**src/rtl/arb_pkg.sv**
```systemverilog
// Shared widths, arbiter state encoding and the rotate helper used by the round-robin search.
// Purely declarative: no logic, no latency, no flow control.
package arb_pkg;

    localparam int N_REQ = 8;
    localparam int IDX_W = 3;

    typedef enum logic {
        IDLE  = 1'b0,
        OWNED = 1'b1
    } arb_state_t;

    // Bit j of the result is v[(j + amt) mod N_REQ], so the requester at 'amt' lands in bit 0.
    function automatic logic [N_REQ-1:0] rotr(input logic [N_REQ-1:0] v,
                                              input logic [IDX_W-1:0] amt);
        logic [2*N_REQ-1:0] w_dbl;
        w_dbl = {v, v} >> amt;
        return w_dbl[N_REQ-1:0];
    endfunction

endpackage

```
**src/rtl/onehot_enc_8to3.sv**
```systemverilog
// One-hot to binary encoder; combinational, zero latency, no flow control.
// Input must be one-hot or zero; zero encodes to index 0.
module onehot_enc_8to3
    import arb_pkg::*;
(
    input  logic [N_REQ-1:0] i_onehot,
    output logic [IDX_W-1:0] o_idx
);

    always_comb begin
        o_idx = '0;
        for (int k = 0; k < N_REQ; k++) begin
            if (i_onehot[k]) begin
                o_idx = o_idx | IDX_W'(k);
            end
        end
    end

endmodule

```
**src/rtl/rr_arbiter_8.sv**
```systemverilog
// Eight-way round-robin arbiter with owner lock and hold-time limit; grant visible 1 cycle after req.
// No backpressure: an owner keeps the grant until it drops req or MAX_HOLD cycles elapse.
module rr_arbiter_8
    import arb_pkg::*;
#(
    parameter int MAX_HOLD = 16
) (
    input  logic             clk,
    input  logic             rst,
    input  logic [N_REQ-1:0] req,
    output logic [N_REQ-1:0] gnt,
    output logic [IDX_W-1:0] gnt_idx,
    output logic             gnt_valid
);

    localparam logic [7:0] HOLD_LAST = 8'(MAX_HOLD - 1);

    arb_state_t       r_state;
    arb_state_t       w_state_nxt;
    logic [IDX_W-1:0] r_owner;
    logic [IDX_W-1:0] w_owner_nxt;
    logic [IDX_W-1:0] r_last;
    logic [IDX_W-1:0] w_last_nxt;
    logic [7:0]       r_hold_cnt;
    logic [7:0]       w_hold_nxt;
    logic [N_REQ-1:0] r_gnt;
    logic [N_REQ-1:0] w_gnt_nxt;
    logic [IDX_W-1:0] r_gnt_idx;
    logic [IDX_W-1:0] w_idx_nxt;
    logic             r_gnt_valid;
    logic             w_vld_nxt;

    logic [IDX_W-1:0] w_start;
    logic [IDX_W-1:0] w_pick;
    logic [IDX_W-1:0] w_win;
    logic [N_REQ-1:0] w_rot;
    logic [N_REQ-1:0] w_win_oh;
    logic             w_found;
    logic             w_arb;

    // Search starts one past the last winner; while OWNED, last == owner, so the owner comes last.
    assign w_start = r_last + 3'd1;
    assign w_rot   = rotr(req, w_start);

    always_comb begin
        w_pick  = '0;
        w_found = 1'b0;
        for (int j = N_REQ - 1; j >= 0; j--) begin
            if (w_rot[j]) begin
                w_pick  = IDX_W'(j);
                w_found = 1'b1;
            end
        end
    end

    assign w_win    = w_start + w_pick;
    assign w_win_oh = {{(N_REQ-1){1'b0}}, 1'b1} << w_win;

    always_comb begin
        w_state_nxt = r_state;
        w_owner_nxt = r_owner;
        w_last_nxt  = r_last;
        w_hold_nxt  = r_hold_cnt;
        w_gnt_nxt   = r_gnt;
        w_vld_nxt   = r_gnt_valid;
        w_arb       = 1'b0;

        case (r_state)
            IDLE: begin
                w_arb = 1'b1;
            end
            OWNED: begin
                // Release and timeout share the same re-arbitration; release wins if both hold.
                if (!req[r_owner] || (r_hold_cnt == HOLD_LAST)) begin
                    w_arb = 1'b1;
                end else begin
                    w_hold_nxt = r_hold_cnt + 8'd1;
                end
            end
        endcase

        if (w_arb) begin
            w_hold_nxt = 8'd0;
            if (w_found) begin
                w_state_nxt = OWNED;
                w_owner_nxt = w_win;
                w_last_nxt  = w_win;
                w_gnt_nxt   = w_win_oh;
                w_vld_nxt   = 1'b1;
            end else begin
                w_state_nxt = IDLE;
                w_gnt_nxt   = '0;
                w_vld_nxt   = 1'b0;
            end
        end
    end

    onehot_enc_8to3 u_enc (
        .i_onehot (w_gnt_nxt),
        .o_idx    (w_idx_nxt)
    );

    always_ff @(posedge clk or posedge rst) begin
        if (rst) begin
            r_state     <= IDLE;
            r_owner     <= '0;
            r_last      <= 3'd7;
            r_hold_cnt  <= 8'd0;
            r_gnt       <= '0;
            r_gnt_idx   <= '0;
            r_gnt_valid <= 1'b0;
        end else begin
            r_state     <= w_state_nxt;
            r_owner     <= w_owner_nxt;
            r_last      <= w_last_nxt;
            r_hold_cnt  <= w_hold_nxt;
            r_gnt       <= w_gnt_nxt;
            r_gnt_idx   <= w_idx_nxt;
            r_gnt_valid <= w_vld_nxt;
        end
    end

    assign gnt       = r_gnt;
    assign gnt_idx   = r_gnt_idx;
    assign gnt_valid = r_gnt_valid;

endmodule

```
**config.mk**
```make
export PLATFORM = ihp-sg13g2
export DESIGN_NAME = rr_arbiter_8
export DESIGN_NICKNAME = d
export VERILOG_FILES = /design/src/rtl/arb_pkg.sv /design/src/rtl/onehot_enc_8to3.sv /design/src/rtl/rr_arbiter_8.sv
export SDC_FILE = /design/constraint.sdc
export NUM_CORES = 1
export LEC_CHECK = 0
export BUFFER_PORTS_ARGS = -buffer_cell sg13g2_buf_2
export CAP_MARGIN = 40
export CORE_AREA = 18 18 100 103
export DETAILED_ROUTE_END_ITERATION = 6
export DIE_AREA = 0 0 118 121
export GPL_TIMING_DRIVEN = 0
export PLACE_DENSITY = 0.69
export SYNTH_ARGS = -nofsm -noshare
export SYNTH_HDL_FRONTEND = slang
export SYNTH_SLANG_ARGS = --single-unit
```
**constraint.sdc**
```tcl
create_clock -name clk -period 3.4 [get_ports clk]
set_clock_uncertainty 0.05 [all_clocks]
set_input_delay 0.34 -clock clk [delete_from_list [all_inputs] [get_ports clk]]
set_output_delay 0.34 -clock clk [all_outputs]
set_load 0.1 [all_outputs]
```
# Word level (Yosys, flattened, before mapping)
# Cells that the tools add are included.
[word_totals]
output_inout_bits = 12
regBits = 26
word_cells = 54
input_bits = 10
[op_classes]
n_mux = 33
shifts = 2
bitwise_logic = 1
eq_ne = 2
reduce_logical = 5
add_sub_neg = 3
magnitude_cmp = 1
[op_table]
columns = ["operator", "n"]
rows = [
  ["$mux W8", 5],
  ["$mux W3", 12],
  ["$shr A16 B3 Y8", 1],
  ["$mux W1", 12],
  ["$add A8 B1 Y8 const B", 1],
  ["$eq A8 B4 Y1 const B", 1],
  ["$shl A1 B3 Y8 const A", 1],
  ["$lt A3 B4 Y1 const B", 1],
  ["$mux W2", 2],
  ["$reduce_and A2 Y1", 2],
  ["$add A3 B1 Y3 const B", 1],
  ["$add A3 B3 Y3", 1],
  ["$bmux W1 S3", 1],
  ["$ne A2 B2 Y1 const B", 1],
  ["$pmux W1 S2", 1],
  ["$reduce_bool A2 Y1", 1],
  ["$logic_not A1 Y1", 1],
  ["$logic_or A1 B1 Y1", 1],
  ["$not A1 Y1", 1],
]

# Logic depth before layout (Yosys ltp)
# Gate-level depths: netlist (run 1).
[depth]
word_depth = 21
ltp_mapped = 10
depth_no_buf = 8

# Cells and area by module
# A second synthesis (run 1) with hierarchy kept.
[hier_totals]
cells_unflattened = 148
hier_area_um2 = 2908.5
[by_module_without_submodules]
columns = ["mod", "cells_each", "n_inst", "area_per_inst_um2", "seq_area_each_um2"]
rows = [
  ["rr_arbiter_8", 145, 1, 2864.9, 1273.7],
  ["onehot_enc_8to3", 3, 1, 43.5, 0.0],
]

# Worst setup path before layout (run 1)
# No wires, ideal clock.
[synth_path]
kind = "input-to-reg"
startpoint = "input req[5]"
endpoint = "register r_gnt[4] (netlist: gnt[4])"
setup_slack_ps = 1715
required_time_ps = 3232
setup_ps = 118
n_path_buf = 0
path_stages = 8
arrival_time_ps = 1516
path_cell_list = "mux4_1 -> or2_1 -> a221oi_1 -> a21oi_2 -> nor3_1 -> o21ai_1 -> xnor2_1 -> a21o_1"
[synth_via]
elab_chain_len = 13
[synth_lines]
columns = ["item", "line", "text"]
rows = [
  ["start, declared", "rr_arbiter_8.sv:10", "input logic [N_REQ-1:0] req,"],
  ["$shr A16 B3 Y8", "arb_pkg.sv:17", "w_dbl = {v, v} >> amt;"],
  ["$mux W3 (8 in a row)", "rr_arbiter_8.sv:49", "if (w_rot[j]) begin"],
  ["$add A3 B3 Y3", "rr_arbiter_8.sv:56", "assign w_win = w_start + w_pick;"],
  ["$shl A1 B3 Y8", "rr_arbiter_8.sv:57", "assign w_win_oh = {{(N_REQ-1){1'b0}}, 1'b1} << w_win;"],
  ["$mux W8", "rr_arbiter_8.sv:84", "if (w_found) begin"],
  ["$mux W8 (*)", "rr_arbiter_8.sv:82", "if (w_arb) begin"],
  ["named net u_enc.i_onehot[4]", "onehot_enc_8to3.sv:6", "input logic [N_REQ-1:0] i_onehot,"],
  ["end signal, assigned", "rr_arbiter_8.sv:117", "r_gnt <= w_gnt_nxt;"],
  ["end, declared", "rr_arbiter_8.sv:26", "logic [N_REQ-1:0] r_gnt;"],
]
# Mark *: on every way through the listed nets, which the timed path passes. The rest lies on a longest branch. The select of a mux whose other input is x is not followed.
# A chain may end at the register's enable or synchronous reset.

# Worst setup path in the final report (run 1)
[layout_path]
startpoint = "register r_last[0]"
endpoint = "register r_gnt[6] (netlist: gnt[6])"
[layout_via]
elab_chain_len = 14
[layout_lines]
columns = ["item", "line", "text"]
rows = [
  ["start, declared", "rr_arbiter_8.sv:22", "logic [IDX_W-1:0] r_last;"],
  ["start signal, assigned", "rr_arbiter_8.sv:115", "r_last <= w_last_nxt;"],
  ["$add A3 B1 Y3 (*)", "rr_arbiter_8.sv:42", "assign w_start = r_last + 3'd1;"],
  ["$shr A16 B3 Y8", "arb_pkg.sv:17", ""],
  ["$mux W3 (8 in a row)", "rr_arbiter_8.sv:49", ""],
  ["$add A3 B3 Y3", "rr_arbiter_8.sv:56", ""],
  ["$shl A1 B3 Y8", "rr_arbiter_8.sv:57", ""],
  ["$mux W8 (*)", "rr_arbiter_8.sv:84", ""],
  ["$mux W8 (*)", "rr_arbiter_8.sv:82", ""],
  ["named net u_enc.i_onehot[6]", "onehot_enc_8to3.sv:6", ""],
]
# Mark *: on every way through the listed nets, which the timed path passes. The rest lies on a longest branch.

==> impl_results.md, run 1 <==
- Outcome: completed
- Depth of the most critical reg-to-reg path: 11
- Post-Syn Area: around 0.0033 mm2
- Site row count: 22
- Warnings, synthesis: 1
- Share of cells above drive strength 1: a little under a fifth
- Total negative setup slack: 0 ps
- Top cell type's share of synthesized area: between 30% and 40%
- Min-Delay Path Depth: 2
- Yosys cell types: 34
- Post-CTS Resized: 0
- Hold_ws: ~250 ps
- Hold_buf cts: 0
- Net Count, Synth: 194
- Core Util, Final: a little over half
- Crit path top cell by count: buf_16
- Number of global-route vias before repair: between 1500 and 2000
- CP max-delay cell: xnor2_1
- Worst Setup End Kind: flip-flop
- Req. time, crit path: about 3400 ps
- RD Place Congestion: around 0.57
- Area Growth Syn to Fin: 10.4%
- Most used DFF post-synth: dfrbpq_1
- ANT cells: 0
- RSZ-0062 raised after global routing: no
- Initial antenna violation count: 0
- Slew HR: a little under nine tenths
- Die X: between 100 and 150 um
- Io pins: 22
- Data arrival, critical path: around 2200 ps
- Grt ovf: 0
- # port buffers: 21
- Die Area: ~0.014 mm2
- Starting DRC count in detailed routing: 109
- CP max stage delay: ~300 ps
- Worst Setup Start Kind: flip-flop
- GRT Overall Usage: approximately 6.1%
- Max IR drop VDD: about 3.6 mV
- Drt pass-1 iters: 4
- Final worst slack: roughly 1300 ps
- Final wirelength: 5890 um
- Worst skew pair latency: approximately 200 ps
- Tap Count: 0
- Crit Path Max Fanout: 8
- Crit path kind: reg -> reg
- Cell taking the most area after synthesis: dfrbpq_1
- Net count, final: ~230
- Post-synth top cells: dfrbpq_1, nor2_1, o21ai_1
- Pre-CTS WS: around 1300 ps
- Syn Inst Count: 184
- Clk buf depth: 2
- Leak: 0.217 uW
- Max-fanout violation count: 0
- DP HPWL: between 4000 and 5000 um
- Average size of a mapped cell: roughly 18 um2
- Vias: around 1500
- Core area: 0.00679 mm2
- Critical path cell sequence: buf_16, buf_16, buf_1, mux4_1, or2_1, a221oi_1, a21oi_2, nor3_1, o21ai_1, xnor2_1, a21o_1
- Top-count cell post-synth: dfrbpq_1
- Hold Vio Cnt, Final: 0
- Die Ht: ~120 um
- Fin crit share: 62.4%
- DRC viols: 0
- Pwr dens: between 500 and 600 mW/mm2
- TritonCTS Buffers: 5
- Measured slew at the worst slew-check pin: approximately 350 ps
- Max-capacitance violation count: 0
- Synthesized flop and latch total: 26
- H-tree depth: 2
- Pin count of the biggest net entering global routing: 9
- Final Max Slew Viols: 0
- Vias per cell: 6.69
- CTS clk-pin slew, worst paths: roughly 50 ps
- Wire length per cell: ~27 um
- Post-CTS Setup Repair Bufs: 0
- Initial Utilization: between 40% and 50%
- Post-layout minimum cycle time: between 2000 and 2500 ps
- Antenna Nets Post-Route: 0
- Worst hold path type: reg -> reg
- First-pass GRT wire length: 9790 um
- Clock Sinks: 26
- Clk root buf: buf_4
- Post-synthesis sequential area ratio: around two fifths
- Setup violations, final: 0
- Top cells by area, synth: dfrbpq_1, mux4_1, nor2_1, o21ai_1, xnor2_1
- FMAX: 0.472 GHz
- CTS tree: built
[power by group]
part,internal [uW],switching (uW)
logic,500,637
clock network,56.1,64.2
registers,562,43.3
total,1120,744
[layout make-up]
class | instances | area (um2)
fill | 395 | 3180
multi-input combinational | 144 | 1750
sequential | 26 | 1270
timing repair buffer | 30 | 256
buffer | 7 | 205
clock buffer | 5 | 72.6
inverter | 7 | 38.1
clock inverter | 2 | 10.9
[placed cells by master, fill, tap and decap left out, drive strengths merged, types with 2 or more instances in the layout]
master,synthesis,layout
buf,7,42
nand2,12,12
nor4,6,6
mux4,10,10
nand2b,8,8
a22oi,3,3
dfrbpq,26,26
or3,2,2
nor2b,3,3
inv,7,9
xor2,5,5
nand4,3,3
a21oi,9,9
nor2,22,22
nor3,4,4
a21o,10,10
nand3,6,6
or2,7,7
o21ai,16,16
and2,3,3
xnor2,10,10
[layer usage]
metal   vias up  wire, um  GRT usage [%]  share of wire (%)
Metal4        0       259          0.588                4.4
Metal2      673      3340           17.1                 57
Metal1      762         -              -                  -
Metal3       43      2300           8.12                 39
Metal5        -         0              0                  0
[logic make-up (layout without fill, tap and decap cells)]
| family | count (synthesis) | count (layout) | synth area share, % |
|---|---|---|---|
| compound gates | 39 | 39 | 12.6 |
| xor+xnor | 15 | 15 | 6.67 |
| buf+inv | 14 | 51 | 7.45 |
| flops | 26 | 26 | 39.0 |
| mux | 11 | 11 | 12.2 |
| simple gates | 79 | 79 | 22.0 |
[path summary, 6_finish.rpt]
path                            from  slack, ps            end
max in group asynchronous        rst       2460  r_hold_cnt[0]
min in group asynchronous        rst        480  r_hold_cnt[5]
setup reg to reg           r_last[0]       1280         gnt[6]
setup / recovery           r_last[0]       1280         gnt[6]
hold reg to reg               gnt[0]        250         gnt[0]
hold / removal                gnt[0]        250         gnt[0]
[metrics by stage]
stage | total power [uW] | instances | instance area (um2)
after floorplan | 1520 | 184 | 3260
after global placement | 1700 | 205 | 3450
after detailed placement | 1740 | 214 | 3520
after CTS | 1860 | 221 | 3600
after global routing | 1980 | 221 | 3600
final | 1860 | 221 | 3600
[registers in the layout, summed over array words and instances, names as in the netlist]
register    count
r_last          3
gnt_idx         3
r_owner         3
r_hold_cnt      8
gnt_valid       1
gnt             8
[critical path: cells and delay by family, from the launching register on]
kind / cells / cell delay [ps]
simple gates: 2 / 270
flops: 1 / 220
mux: 1 / 260
buf+inv: 3 / 370
compound gates: 4 / 540
xor+xnor: 1 / 300
No activity file was read; power rests on OpenSTA's default activity.
==> run 2, diff against run 1 <==
--- a/config.mk
+++ b/config.mk
@@ -5,13 +5,14 @@
 export SDC_FILE = /design/constraint.sdc
 export NUM_CORES = 1
 export LEC_CHECK = 0
+export ABC_AREA = 1
 export BUFFER_PORTS_ARGS = -buffer_cell sg13g2_buf_2
 export CAP_MARGIN = 40
-export CORE_AREA = 18 18 100 103
+export CORE_AREA = 18 18 99 102
 export DETAILED_ROUTE_END_ITERATION = 6
-export DIE_AREA = 0 0 118 121
+export DIE_AREA = 0 0 117 120
 export GPL_TIMING_DRIVEN = 0
-export PLACE_DENSITY = 0.69
+export PLACE_DENSITY = 0.68
 export SYNTH_ARGS = -nofsm -noshare
 export SYNTH_HDL_FRONTEND = slang
 export SYNTH_SLANG_ARGS = --single-unit
==> constraint.sdc (replaced) <==
create_clock -name clk -period 2.15 [get_ports clk]
set_clock_uncertainty 0.05 [all_clocks]
set_input_delay 0.215 -clock clk [delete_from_list [all_inputs] [get_ports clk]]
set_output_delay 0.215 -clock clk [all_outputs]
set_load 0.1 [all_outputs]
==> run 2 against run 1 <==
Via count up 5.0%. Utilization rose by 4.0 points. Critical path depth is 9 higher. Sequential share of layout area down 0.47 points. Setup slack worse by 1100 ps. Non-clock buffer count up 9. Synthesized area is 3.8% lower. Sequential cell count is the same. Worst hold slack worse by 33 ps. Clock-buffer cell count is the same.
==> impl_results.md, run 2 <==
- Yosys cell types: 24 (-29%)
- Top cells by area, synth: dfrbpq_1, nand2_1, inv_1, nand2_2, nor2_1
- Xor and xnor fraction of the mapped netlist area: 3.24% (-3.4 points)
- Vias: 1552 (+5.0%)
- Synthesized flop and latch total: 26 (unchanged)
- Max-fanout violation count: 0 (unchanged)
- Core area: 0.00640 mm2 (-5.7%)
- Final worst slack: 209 ps (-1070 ps)
- FMAX: 0.515 GHz (+9.2%)
- Net count, final: 315 (+36%)
- Hold_buf cts: 0 (unchanged)
- # port buffers: 21 (unchanged)
- Routed length on Metal3: 2040 um (-11%)
- Post-layout minimum cycle time: 1940 ps (-179 ps)
- Simple-Gate Fraction of Synth Area: 42.2% (+20 points)
- Warnings, synthesis: 1 (unchanged)
- TritonCTS Buffers: 5 (unchanged)
- Measured slew at the worst slew-check pin: 235 ps (-117 ps)
- CTS clk-pin slew, worst paths: 50 ps (about the same)
- Commonest cells after routing, fill and taps aside: nand2_1, inv_1, dfrbpq_1, buf_2
- Outcome: completed
- Reg-to-reg slack, setup: 210 ps (-1070 ps)
- Reg-to-reg startpoint: r_last[0]
- CTS tree: built
- Hold Startpoint: r_hold_cnt[0]
- Hold Vio Cnt, Final: 0 (unchanged)
- Top-count cell post-synth: nand2_1
- Data arrival, critical path: 1970 ps (-180 ps)
- Die Area: 0.0140 mm2 (-1.7%)
- Placed Cells incl. Taps: 286 (+34%)
- DRT Metal2 WL: 3130 um (-6.1%)
- CP delay by family, top: simple AND/OR/NAND/NOR gates
- Top cell type's share of synthesized area: 40.6% (+1.6 points)
- Final wirelength: 5250 um (-11%)
- Die X: 117 um (-0.85%)
- Post-synthesis sequential area ratio: 40.6% (+1.6 points)
- Worst Setup End Kind: flip-flop
- Drt pass-1 iters: 4 (unchanged)
- Worst hold path type: reg -> reg
- Total negative setup slack: 0 ps (unchanged)
- Wire length on Metal4: 73 um (-72%)
- Crit path top cell by count: nand2_1
- Mux cell area share after synthesis: 0% (-12 points)
- First-pass GRT wire length: 8580 um (-12%)
- Clk buf depth: 2 (unchanged)
- Most used DFF post-synth: dfrbpq_1
- Cell taking the most area after synthesis: dfrbpq_1
- Syn Inst Count: 255 (+39%)
- Tap Count: 0 (unchanged)
- Pre-CTS WS: 30.0 ps (-1280 ps)
- Average size of a mapped cell: 12.3 um2 (-31%)
- Clock Sinks: 26 (unchanged)
- GRT Overall Usage: 5.37% (-0.71 points)
- Antenna Nets Post-Route: 0 (unchanged)
- Initial Utilization: 49.0% (+0.93 points)
- Min-Delay Path Depth: 1 (-1)
- ANT cells: 0 (unchanged)
- CP max stage delay: 210 ps (-90 ps)
- Vias per cell: 5.09 (-24%)
- Fin crit share: 90.3% (+28 points)
- Site row count: 21 (-4.5%)
- RD Place Congestion: 0.441 (-22%)
- Worst path bufs/invs: 3 (unchanged)
- Die Ht: 120 um (-0.83%)
- Worst Hold Path EP: r_hold_cnt[0]
- Number of global-route vias before repair: 1576 (+2.5%)
- Crit Path Max Fanout: 8 (unchanged)
- Req. time, crit path: 2180 ps (-1250 ps)
- CP max-delay cell: o21ai_1
- Starting DRC count in detailed routing: 101 (-7.3%)
- Highest metal used: Metal4
- Largest family of logic cells by synthesized area: simple AND/OR/NAND/NOR gates
- Critical path cell sequence: buf_8, buf_2, buf_8, nand2b_1, nand2_1, o21ai_1, a21oi_1, nand2_1, nand2_1, nand2_1, nand2_1, nand2_1, nand2_2, xnor2_1, nand2_2, nor2_2, nand2_1, nand2_2, nor2_1, nand2_1
- Final Max Slew Viols: 0 (unchanged)
- Post-synth top cells: nand2_1, inv_1, dfrbpq_1
- Post-Syn Area: 0.00314 mm2 (-3.8%)
- Max-capacitance violation count: 0 (unchanged)
- Setup violations, final: 0 (unchanged)
- Net Count, Synth: 265 (+37%)
- DP HPWL: 4200 um (-10%)
- Core Util, Final: 57.0% (+4.0 points)
- Share of cells above drive strength 1: 21.0% (+2.9 points)
- H-tree depth: 2 (unchanged)
- R2r endpoint: gnt_idx[2]
- Crit path kind: reg -> reg
- Slew HR: 90.6% (+4.7 points)
- Area Growth Syn to Fin: 16.4%
- Non-Filler Instances: 305 (+38%)
- Pin count of the biggest net entering global routing: 9 (unchanged)
- Clk root buf: buf_4
- Wire length per cell: 17.2 um (-35%)
- DRC viols: 0 (unchanged)
- Post-synthesis compound-gate area fraction: 6.77% (-5.9 points)
- Worst skew pair latency: 200 ps (about the same)
- Worst Setup Start Kind: flip-flop
- Depth of the most critical reg-to-reg path: 20 (+9)
- Most common cell after layout, fill and taps aside: nand2_1
- Grt ovf: 0 (unchanged)
- Io pins: 22 (unchanged)
- Initial antenna violation count: 0 (unchanged)
run 2: cell count changes after synthesis, sizes merged, moves of 5 or more:
cell    before  now
mux4        10    0
nand2b       8    3
or2          7    0
nand2       12  107
nand3        6   13
o21ai       16    8
nor4         6    1
a21o        10    2
inv          7   34
run 2: kinds of logic (layout without fill, tap and decap cells):
group / after synthesis / count (layout)
xor+xnor: 7 / 7
compound gates: 22 / 22
buf+inv: 37 / 87
flops: 26 / 26
simple gates: 163 / 163
run 2: per-layer routing:
metal / global-route usage (%) / vias up
Metal2: 14.4 / 636
Metal3: 8.05 / 13
Metal4: 0 / 0
Metal1: - / 903
Metal5: 0 / -
run 2: how the worst max path moves through the flow:
stage	from	to	depth (start not counted)
2_1_floorplan	r_last[0]	gnt_idx[0]	17
3_3_place_gp	r_last[0]	gnt_idx[2]	19
3_5_place_dp	r_last[0]	gnt_idx[1]	18
4_1_cts	r_last[0]	gnt_idx[1]	18
5_1_grt	r_last[0]	gnt_idx[2]	19
6_report	r_last[0]	gnt_idx[2]	20
run 2: repair_timing:
item	4_1_cts	5_1_grt
endpoints found under the setup margin	0	13
resized for setup	0	17
setup buffers	0	12
run 2: cell type report:
cell class              instances  area, um2
multi-input cells             192       1660
flip-flops and latches         26       1270
clock buffers                   5       72.6
fillers                       387       2750
clock inverters                 2       10.9
plain buffers                   3       39.9
repair buffers                 43        405
inverters                      34        187
run 2: through the flow:
stage / instance area (um2) / hold slack, ps
after global placement: 3330 / 214
final: 3650 / 221
after floorplan: 3140 / 196
after CTS: 3480 / 227
after global routing: 3650 / 258
after detailed placement: 3400 / 214
run 2: worst register-to-register path, stage by stage (launching register included):
cell,delay (ps)
dfrbpq_1,190
buf_8,90
buf_2,100
buf_8,90
nand2b_1,40
nand2_1,70
o21ai_1,210
a21oi_1,110
nand2_1,50
nand2_1,50
nand2_1,40
nand2_1,60
nand2_1,50
nand2_2,60
xnor2_1,160
nand2_2,120
nor2_2,90
nand2_1,80
nand2_2,50
nor2_1,40
nand2_1,30
Power of run 2 is left out: the tool's default activity adds up to more than one toggle a clock period on the data nets, which glitch-free logic cannot reach.
==> run 3, diff against run 2 <==
--- a/config.mk
+++ b/config.mk
@@ -5,14 +5,13 @@
 export SDC_FILE = /design/constraint.sdc
 export NUM_CORES = 1
 export LEC_CHECK = 0
-export ABC_AREA = 1
 export BUFFER_PORTS_ARGS = -buffer_cell sg13g2_buf_2
 export CAP_MARGIN = 40
-export CORE_AREA = 18 18 99 102
+export CORE_AREA = 18 18 100 103
 export DETAILED_ROUTE_END_ITERATION = 6
-export DIE_AREA = 0 0 117 120
+export DIE_AREA = 0 0 118 121
 export GPL_TIMING_DRIVEN = 0
-export PLACE_DENSITY = 0.68
+export PLACE_DENSITY = 0.69
 export SYNTH_ARGS = -nofsm -noshare
 export SYNTH_HDL_FRONTEND = slang
 export SYNTH_SLANG_ARGS = --single-unit
==> run 3 against run 2 <==
Fmax shrank 2.1%. Final area grew 0.50%. Largest cell class unchanged. Cell count shrank 26%. Highest routed layer unchanged.
==> impl_results.md, run 3 (same netlist as run 1, synthesis figures left out) <==
- Outcome: completed
- Clock Sinks: 26 (unchanged)
- Slew HR: 88.8% (-1.8 points)
- Post-route cell area: 0.00367 mm2 (+0.50%)
- Reg-to-reg slack, setup: 170 ps (-40 ps)
- Reg-to-reg startpoint: r_last[0]
- CTS tree: built
- Initial antenna violation count: 0 (unchanged)
- Max-fanout violation count: 0 (unchanged)
- Vias per cell: 6.54 (+29%)
- Total negative setup slack: 0 ps (unchanged)
- Most common cell after layout, fill and taps aside: dfrbpq_1
- Worst Setup Start Kind: flip-flop
- First-pass GRT wire length: 9790 um (+14%)
- DP HPWL: 4670 um (+11%)
- Share of cells above drive strength 1: 19.4% (-1.6 points)
- Hold_buf cts: 0 (unchanged)
- Crit path kind: reg -> reg
- Leak: around 0.21 uW
- Placed Cells incl. Taps: 214 (-25%)
- Antenna Nets Post-Route: 0 (unchanged)
- Pwr dens: around 830 mW/mm2
- Crit path launch: r_last[0]
- Final worst slack: 168 ps (-40.8 ps)
- Net count, final: 237 (-25%)
- # port buffers: 21 (unchanged)
- Data arrival, critical path: 2020 ps (+50 ps)
- Io pins: 22 (unchanged)
- Pre-CTS WS: 61.0 ps (+31.0 ps)
- Crit Path Max Fanout: 8 (unchanged)
- Commonest cells after routing, fill and taps aside: dfrbpq_1, buf_2, nor2_1, o21ai_1, buf_1
- Clk root buf: buf_4
- RD Place Congestion: 0.566 (+28%)
- Final wirelength: 5970 um (+14%)
- TritonCTS Buffers: 5 (unchanged)
- Fillers: 392 (+1.3%)
- Worst hold path type: reg -> reg
- Max-capacitance violation count: 0 (unchanged)
- ANT cells: 0 (unchanged)
- Pin count of the biggest net entering global routing: 9 (unchanged)
- Worst Hold Path EP: gnt[0]
- RSZ-0062 raised after global routing: no
- Number of global-route vias before repair: 1537 (-2.5%)
- Wire length per cell: 26.3 um (+53%)
- Die Area: 0.0143 mm2 (+1.7%)
- Max IR drop VDD: roughly 5.6 mV
- DRC viols: 0 (unchanged)
- Tap Count: 0 (unchanged)
- Hold Vio Cnt, Final: 0 (unchanged)
- Worst Setup End Kind: flip-flop
- Min-Delay Path Depth: 2 (+1)
- Initial Utilization: 48.1% (-0.93 points)
- Final Max Slew Viols: 0 (unchanged)
- Setup violations, final: 0 (unchanged)
- Core Util, Final: 54.1% (-3.0 points)
- Grt ovf: 0 (unchanged)
- Depth of the most critical reg-to-reg path: 12 (-40%)
- Post-layout minimum cycle time: 1980 ps (+40.8 ps)
- H-tree depth: 2 (unchanged)
- CTS clk-pin slew, worst paths: 50 ps (about the same)
- R2r endpoint: gnt[6]
- Vias: 1485 (-4.3%)
- Worst skew pair latency: 200 ps (about the same)
- Measured slew at the worst slew-check pin: 280 ps (+45.2 ps)
- Site row count: 22 (+4.8%)
- Fin crit share: 92.2% (+1.9 points)
- Core area: 0.00679 mm2 (+6.0%)
- Die Ht: 121 um (+0.83%)
- FMAX: 0.504 GHz (-2.1%)
- GRT Overall Usage: 6.09% (+0.71 points)
- Non-Filler Instances: 227 (-26%)
- Clk buf depth: 2 (unchanged)
- Die X: 118 um (+0.85%)
- Hold Startpoint: gnt[0]
- Req. time, crit path: 2190 ps (about the same)
- Starting DRC count in detailed routing: 96 (-5.0%)
- Drt pass-1 iters: 4 (unchanged)
- Area Growth Syn to Fin: 12.5%
- Placed cell areas: 0.00352 mm2 (+3.5%)
run 3: worst max path at each step:
stage,end,slack (ps),cells after the start
final,gnt[6],170,12
after CTS,gnt[6],20,11
after global placement,gnt_idx[2],270,9
after global routing,gnt[6],40,12
after floorplan,gnt[4],470,9
after detailed placement,gnt_idx[2],60,11
run 3: critical path: stages, from the launching register on:
cell and delay [ps]:
dfrbpq_1 220, buf_16 100, buf_16 70, buf_2 130
mux4_1 200, nor4_2 230, nand3_1 180, nand2_1 110
buf_8 90, buf_1 150, nor2_1 120, and2_1 100
a21o_1 120
run 3: final cells by class:
type,instances,area (um2),share of cell area [%]
Multi-Input combinational cell,144,1750,47.7
Sequential cell,26,1270,34.7
Timing Repair Buffer,36,319,8.70
Buffer,7,205,5.59
Clock buffer,5,72.6,1.98
Inverter,7,38.1,1.04
Clock inverter,2,10.9,0.297
run 3: power breakdown:
part | internal, uW | switching (uW)
clock | 88.7 | 102
sequential | 889 | 68.1
combinational | 880 | 1030
total | 1860 | 1200
run 3: repair_timing:
item,CTS,global route
gates resized for setup,0,3
setup buffers,0,6
endpoints found under the setup margin,0,8
run 3: metal layers:
metal / track usage, % / up-vias / routed length, um
Metal4: 0.588 / 0 / 269
Metal1: - / 773 / -
Metal3: 8.12 / 48 / 2310
Metal2: 17.1 / 664 / 3390
Metal5: 0 / - / 0
run 3: through the flow:
step           power [uW]  hold WS [ps]
2_1_floorplan        2410           220
3_3_place_gp         2680           233
3_5_place_dp         2750           236
4_1_cts              2940           251
5_1_grt              3250           273
6_report             3060           249
